$ cat src/rtl/ysyx_22040895_ifu_ctrl_pkg.sv
// Shared definitions for the instruction-fetch sequencer: FSM encoding,
// default widths and the post-reset fetch address.
package ysyx_22040895_ifu_ctrl_pkg;

  localparam int          INST_W_DEF   = 32;
  localparam int          ADDR_W_DEF   = 64;
  localparam int          InstAddrBus  = ADDR_W_DEF;
  localparam int          InstBus      = INST_W_DEF;
  localparam logic [63:0] RESET_PC_DEF = 64'h0000_0000_8000_0000;

  typedef enum logic [1:0] {
    S_IDLE = 2'd0,
    S_REQ  = 2'd1,
    S_WAIT = 2'd2,
    S_HOLD = 2'd3
  } ifu_state_e;

  function automatic logic pc_misaligned(input logic [1:0] lo);
    return lo != 2'b00;
  endfunction

endpackage

$ cat src/rtl/ysyx_22040895_ifu_ctrl_redir.sv
// Redirect source select (trap over branch) and the pending-redirect latch
// that holds a target until the fetch FSM is able to act on it.
module ysyx_22040895_redir_latch
  import ysyx_22040895_ifu_ctrl_pkg::*;
#(
  parameter int ADDR_W = ADDR_W_DEF
) (
  input  logic              clk,
  input  logic              rst,
  input  logic              trap_valid_i,
  input  logic [ADDR_W-1:0] trap_pc_i,
  input  logic              redir_valid_i,
  input  logic [ADDR_W-1:0] redir_pc_i,
  input  logic              consume_i,
  output logic              rd_valid_o,
  output logic              pend_v_o,
  output logic              tgt_valid_o,
  output logic [ADDR_W-1:0] tgt_pc_o
);

  logic              pend_v_q, pend_v_d;
  logic [ADDR_W-1:0] pend_pc_q, pend_pc_d;
  logic [ADDR_W-1:0] rd_pc;

  assign rd_valid_o = trap_valid_i | redir_valid_i;
  assign rd_pc      = trap_valid_i ? trap_pc_i : redir_pc_i;

  // A redirect seen this cycle is always newer than anything already latched.
  assign tgt_valid_o = rd_valid_o | pend_v_q;
  assign tgt_pc_o    = rd_valid_o ? rd_pc : pend_pc_q;
  assign pend_v_o    = pend_v_q;

  always_comb begin
    pend_v_d  = pend_v_q;
    pend_pc_d = pend_pc_q;
    if (consume_i) begin
      pend_v_d = 1'b0;
    end else if (rd_valid_o) begin
      pend_v_d  = 1'b1;
      pend_pc_d = rd_pc;
    end
  end

  always_ff @(posedge clk or negedge rst) begin
    if (!rst) begin
      pend_v_q  <= 1'b0;
      pend_pc_q <= '0;
    end else begin
      pend_v_q  <= pend_v_d;
      pend_pc_q <= pend_pc_d;
    end
  end

endmodule

$ cat src/rtl/ysyx_22040895_ifu_ctrl.sv
// Fetch sequencer: owns the fetch PC, issues one imem request at a time,
// hands instructions to decode and squashes wrong-path responses.
module ysyx_22040895_ifu_ctrl
  import ysyx_22040895_ifu_ctrl_pkg::*;
#(
  parameter int                ADDR_W   = ADDR_W_DEF,
  parameter int                INST_W   = INST_W_DEF,
  parameter logic [ADDR_W-1:0] RESET_PC = ADDR_W'(RESET_PC_DEF)
) (
  input  logic              clk,
  input  logic              rst,
  input  logic              trap_valid_i,
  input  logic [ADDR_W-1:0] trap_pc_i,
  input  logic              redir_valid_i,
  input  logic [ADDR_W-1:0] redir_pc_i,
  output logic              imem_req_valid_o,
  output logic [ADDR_W-1:0] imem_req_addr_o,
  input  logic              imem_req_ready_i,
  input  logic              imem_rsp_valid_i,
  input  logic [INST_W-1:0] imem_rsp_data_i,
  output logic              inst_valid_o,
  output logic [INST_W-1:0] inst_o,
  output logic [ADDR_W-1:0] inst_pc_o,
  output logic              inst_misalign_o,
  input  logic              inst_ready_i
);

  ifu_state_e        state_q, state_d;
  logic [ADDR_W-1:0] pc_q, pc_d;
  logic              drop_q, drop_d;
  logic [INST_W-1:0] inst_q, inst_d;
  logic [ADDR_W-1:0] inst_pc_q, inst_pc_d;
  logic              mis_q, mis_d;

  logic              consume;
  logic              rd_v, pend_v, tgt_v;
  logic [ADDR_W-1:0] tgt_pc;
  logic              pc_mis;

  ysyx_22040895_redir_latch #(.ADDR_W(ADDR_W)) u_redir (
    .clk          (clk),
    .rst          (rst),
    .trap_valid_i (trap_valid_i),
    .trap_pc_i    (trap_pc_i),
    .redir_valid_i(redir_valid_i),
    .redir_pc_i   (redir_pc_i),
    .consume_i    (consume),
    .rd_valid_o   (rd_v),
    .pend_v_o     (pend_v),
    .tgt_valid_o  (tgt_v),
    .tgt_pc_o     (tgt_pc)
  );

  assign pc_mis = pc_misaligned(pc_q[1:0]);

  always_comb begin
    state_d   = state_q;
    pc_d      = pc_q;
    drop_d    = drop_q;
    inst_d    = inst_q;
    inst_pc_d = inst_pc_q;
    mis_d     = mis_q;
    consume   = 1'b0;
    case (state_q)
      S_IDLE: begin
        consume = 1'b1;
        if (tgt_v) pc_d = tgt_pc;
        state_d = S_REQ;
      end
      S_REQ: begin
        // Misaligned PCs never reach imem; decode gets a flagged bubble.
        if (pc_mis) begin
          inst_d    = '0;
          inst_pc_d = pc_q;
          mis_d     = 1'b1;
          state_d   = S_HOLD;
        end else if (imem_req_ready_i) begin
          drop_d  = pend_v | rd_v;
          state_d = S_WAIT;
        end
      end
      S_WAIT: begin
        if (rd_v) drop_d = 1'b1;
        if (imem_rsp_valid_i) begin
          if (drop_q || rd_v) begin
            pc_d    = tgt_pc;
            consume = 1'b1;
            drop_d  = 1'b0;
            state_d = S_REQ;
          end else begin
            inst_d    = imem_rsp_data_i;
            inst_pc_d = pc_q;
            mis_d     = 1'b0;
            state_d   = S_HOLD;
          end
        end
      end
      S_HOLD: begin
        // Redirect beats the decode handshake even when both land together.
        if (tgt_v) begin
          pc_d    = tgt_pc;
          consume = 1'b1;
          state_d = S_REQ;
        end else if (inst_ready_i) begin
          pc_d    = pc_q + ADDR_W'(4);
          state_d = S_REQ;
        end
      end
      default: state_d = S_IDLE;
    endcase
  end

  always_ff @(posedge clk or negedge rst) begin
    if (!rst) begin
      state_q   <= S_IDLE;
      pc_q      <= RESET_PC;
      drop_q    <= 1'b0;
      inst_q    <= '0;
      inst_pc_q <= RESET_PC;
      mis_q     <= 1'b0;
    end else begin
      state_q   <= state_d;
      pc_q      <= pc_d;
      drop_q    <= drop_d;
      inst_q    <= inst_d;
      inst_pc_q <= inst_pc_d;
      mis_q     <= mis_d;
    end
  end

  assign imem_req_valid_o = (state_q == S_REQ) && !pc_mis;
  assign imem_req_addr_o  = pc_q;
  assign inst_valid_o     = (state_q == S_HOLD);
  assign inst_o           = inst_q;
  assign inst_pc_o        = inst_pc_q;
  assign inst_misalign_o  = mis_q;

endmodule
$ cat config.mk
export PLATFORM = asap7
export DESIGN_NAME = ysyx_22040895_ifu_ctrl
export DESIGN_NICKNAME = d
export VERILOG_FILES = /design/src/rtl/ysyx_22040895_ifu_ctrl_pkg.sv /design/src/rtl/ysyx_22040895_ifu_ctrl_redir.sv /design/src/rtl/ysyx_22040895_ifu_ctrl.sv
export SDC_FILE = /design/constraint.sdc
export NUM_CORES = 1
export LEC_CHECK = 0
export BUFFER_PORTS_ARGS = -buffer_cell BUFx2_ASAP7_75t_R
export CAP_MARGIN = 15
export CORE_MARGIN = 0.75
export CORE_UTILIZATION = 31
export CORNER = TC
export CTS_BUF_LIST = BUFx4_ASAP7_75t_R BUFx8_ASAP7_75t_R
export DETAILED_ROUTE_END_ITERATION = 12
export PLACE_DENSITY = 0.49
export SYNTH_ARGS = -nofsm -noshare
export SYNTH_HDL_FRONTEND = slang
export SYNTH_SLANG_ARGS = --single-unit
export TNS_END_PERCENT = 100
$ cat constraint.sdc
# times in ps, capacitances in fF
create_clock -name clk -period 1005 [get_ports clk]
set_clock_uncertainty 10 [all_clocks]
set_input_delay 100.5 -clock clk [delete_from_list [all_inputs] [get_ports clk]]
set_output_delay 100.5 -clock clk [all_outputs]
set_load 0.5 [all_outputs]
==> impl_metrics.tcl <==
set metrics [dict create \
    outcome "finished, final reports clean" \
    peakVddDrop_mv 3.968 \
    synth_warnings 1 \
    dr.first_iter.drc_count 320 \
    layout_common_cells "328 x BUFx2, 229 x DFFASRHQNx1, 229 x TIEHIx1" \
    hpwl_um 4392 \
    syn_to_final_growth_pct 20.21 \
    cts_max_level 1 \
    hold_viol 0 \
    ys_ff_latch 229 \
    power_density_nw_per_um2 6739 \
    drt-total-wl_um 6092 \
    port_buffers 329 \
    setup_ws_ps 542.8 \
    initial_core_util_pct 31.24 \
    use_m3_pct 16.28 \
    die_area_um2 747.0 \
    clockBufferDepth 3 \
    finalSetupTns_ps 0 \
    cts.clk_slew.worst_paths_ps 14 \
    busiest_layer "M2" \
    crit_path_start_kind "flip-flop" \
    required_ps 1075 \
    cp-end-kind "flip-flop" \
    grt_util_m2_pct 26.34 \
    synth_top_area_share_pct 41.97 \
    cts_inserted_buffers 30 \
    multi_input_area_um2 102.6 \
    drive_gt1_share_pct 35.49 \
    fmax_ghz 2.164 \
    rows 95 \
    fin_crit_sh_pct 45.99 \
    holdBufCountCts 0 \
    drt-vias-per-instance 7.327 \
    core_area_um2 662.1 \
    ios 330 \
    seq_area_um2 86.81 \
    seq_area_frac_synth_pct 41.97 \
    finalInstanceArea_um2 248.7 \
    p_leak_nw 171.6 \
    yosysTopAreaCell "DFFASRHQNx1" \
    synth_area_per_cell_um2 0.1306 \
    cts_tree "built" \
    cts_sinks 229 \
    syn_inst 1584 \
    nets 2227 \
    min_path_type "in -> reg" \
    wl_per_cell_um 2.626 \
    gp_congestion 0.5617 \
    slew_viol_final 0 \
    first_pass_iters 4 \
    clockRootBuffer "BUFx8" \
    mappedNetlistArea_um2 206.9 \
    grt_pass1_wl_um 8823 \
    synthTopCellsByArea "DFFASRHQNx1 42%, OA21x2 9.5%, NAND2x1 6.6%" \
    drc 0 \
    path_class "reg -> reg" \
    tightest_slew_ps 237.3 \
    cts_setup_buffers 0 \
    grt_pass1_vias 14590 \
    cap_viol_max_count 0 \
    yosys.cell_types.count 37 \
    dieWidth_um 27.33 \
    diodes 0 \
    layout_commonest_cell "BUFx2" \
    m4_usage_pct 2.287 \
    placed_cell_area_um2 239.9 \
    ctsResizeCount 0 \
    ant_nets 0 \
    track_usage_pct 9.431 \
    relSlewSlack_pct 25.84 \
    grt_max_degree 161 \
    nFillCells 3536 \
    timing.final.crit_period_ps 462.2 \
    rsz0062_at_grt "false" \
    final-setup-viol-count 0 \
    holdWs_ps 18.03 \
    clock_latency_ps 87 \
    worstPathMaxFanout 40 \
    grt-ovfl-total 0 \
    die_y_um 27.33 \
    dp_slack_ps 498.8 \
    num_vias 17000 \
    crit_arrival_ps 533 \
]
[sequential cells by signal (all words and copies together) (netlist names)]
name               count
imem_req_addr_o       64
drop_q                 1
state_q                2
inst_pc_o             64
u_redir.pend_v_o       1
u_redir.pend_pc_q     64
inst_o                32
inst_misalign_o        1
[metrics by stage]
stage	std cells	power (mW)	util [%]
3_3_place_gp	2263	1.418	36.21
3_5_place_dp	2264	1.425	36.23
2_1_floorplan	1812	1.237	-
6_report	2320	1.676	37.56
4_1_cts	2318	1.683	37.48
5_1_grt	2320	1.746	37.56
[final cells by class]
class / instances / area share, %
clock buffers: 50 / 3.225
well taps: 238 / 2.791
tie cells: 229 / 4.028
flip-flops and latches: 229 / 34.91
repair buffers: 344 / 10.51
inverters: 179 / 3.160
clock inverters: 4 / 0.09968
multi-input cells: 1047 / 41.27
[worst max-delay path, cell delays in order (launching register included)]
cell and delay (ps):
DFFASRHQNx1 105, OR4x1 131, BUFx3 80, OR5x1 67
AO21x1 25, AO21x1 21
[cell families after synthesis]
family	Yosys count	share of synthesized area (%)
other	1	0.02114
DFF	229	41.97
and+or+nand+nor	652	29.07
buffers and inverters	307	8.409
AOI/OAI and AO/OA	395	20.54
[final timing paths]
check | from | end | slack, ps | cells past startpoint
max | state_q[1] | imem_req_addr_o[24] | 543 | 5
min | imem_req_ready_i | state_q[0] | 18 | 2
max reg2reg | state_q[1] | imem_req_addr_o[24] | 543 | 5
min reg2reg | inst_misalign_o | inst_misalign_o | 47 | 1
max in group asynchronous | rst | inst_pc_o[31] | 749 | 4
min in group asynchronous | rst | inst_pc_o[34] | 18 | 2
[per-layer routing]
metal | vias up | routed length [um]
M2 | 9640 | 2810
M7 | - | 0
M3 | 1045 | 2558
M6 | 0 | 0
M4 | 188 | 566
M1 | 6124 | -
M5 | 2 | 156
[synth_stat cells (all sizes together)]
cell / number
AOI22: 14
NOR2: 82
AOI221: 1
AOI211: 2
AND3: 40
AOI21: 5
OA211: 11
OAI21: 32
AND2: 94
OA31: 4
NAND2: 155
AO32: 8
BUF: 128
AO33: 1
OR3: 119
AO22: 18
AO21: 94
NAND3: 1
OAI22: 8
OR2: 26
AO31: 2
TIEHI: 1
OA22: 1
DFFASRHQN: 229
INV: 179
OA21: 192
OR5: 35
AND4: 26
OR4: 66
NOR3: 8
OA33: 1
AO211: 1
[where the power goes]
part           internal, mW  switching, mW
Clock                 0.152          0.103
Sequential            0.457          0.145
Combinational         0.400          0.418
No activity file was read; power rests on OpenSTA's default activity.
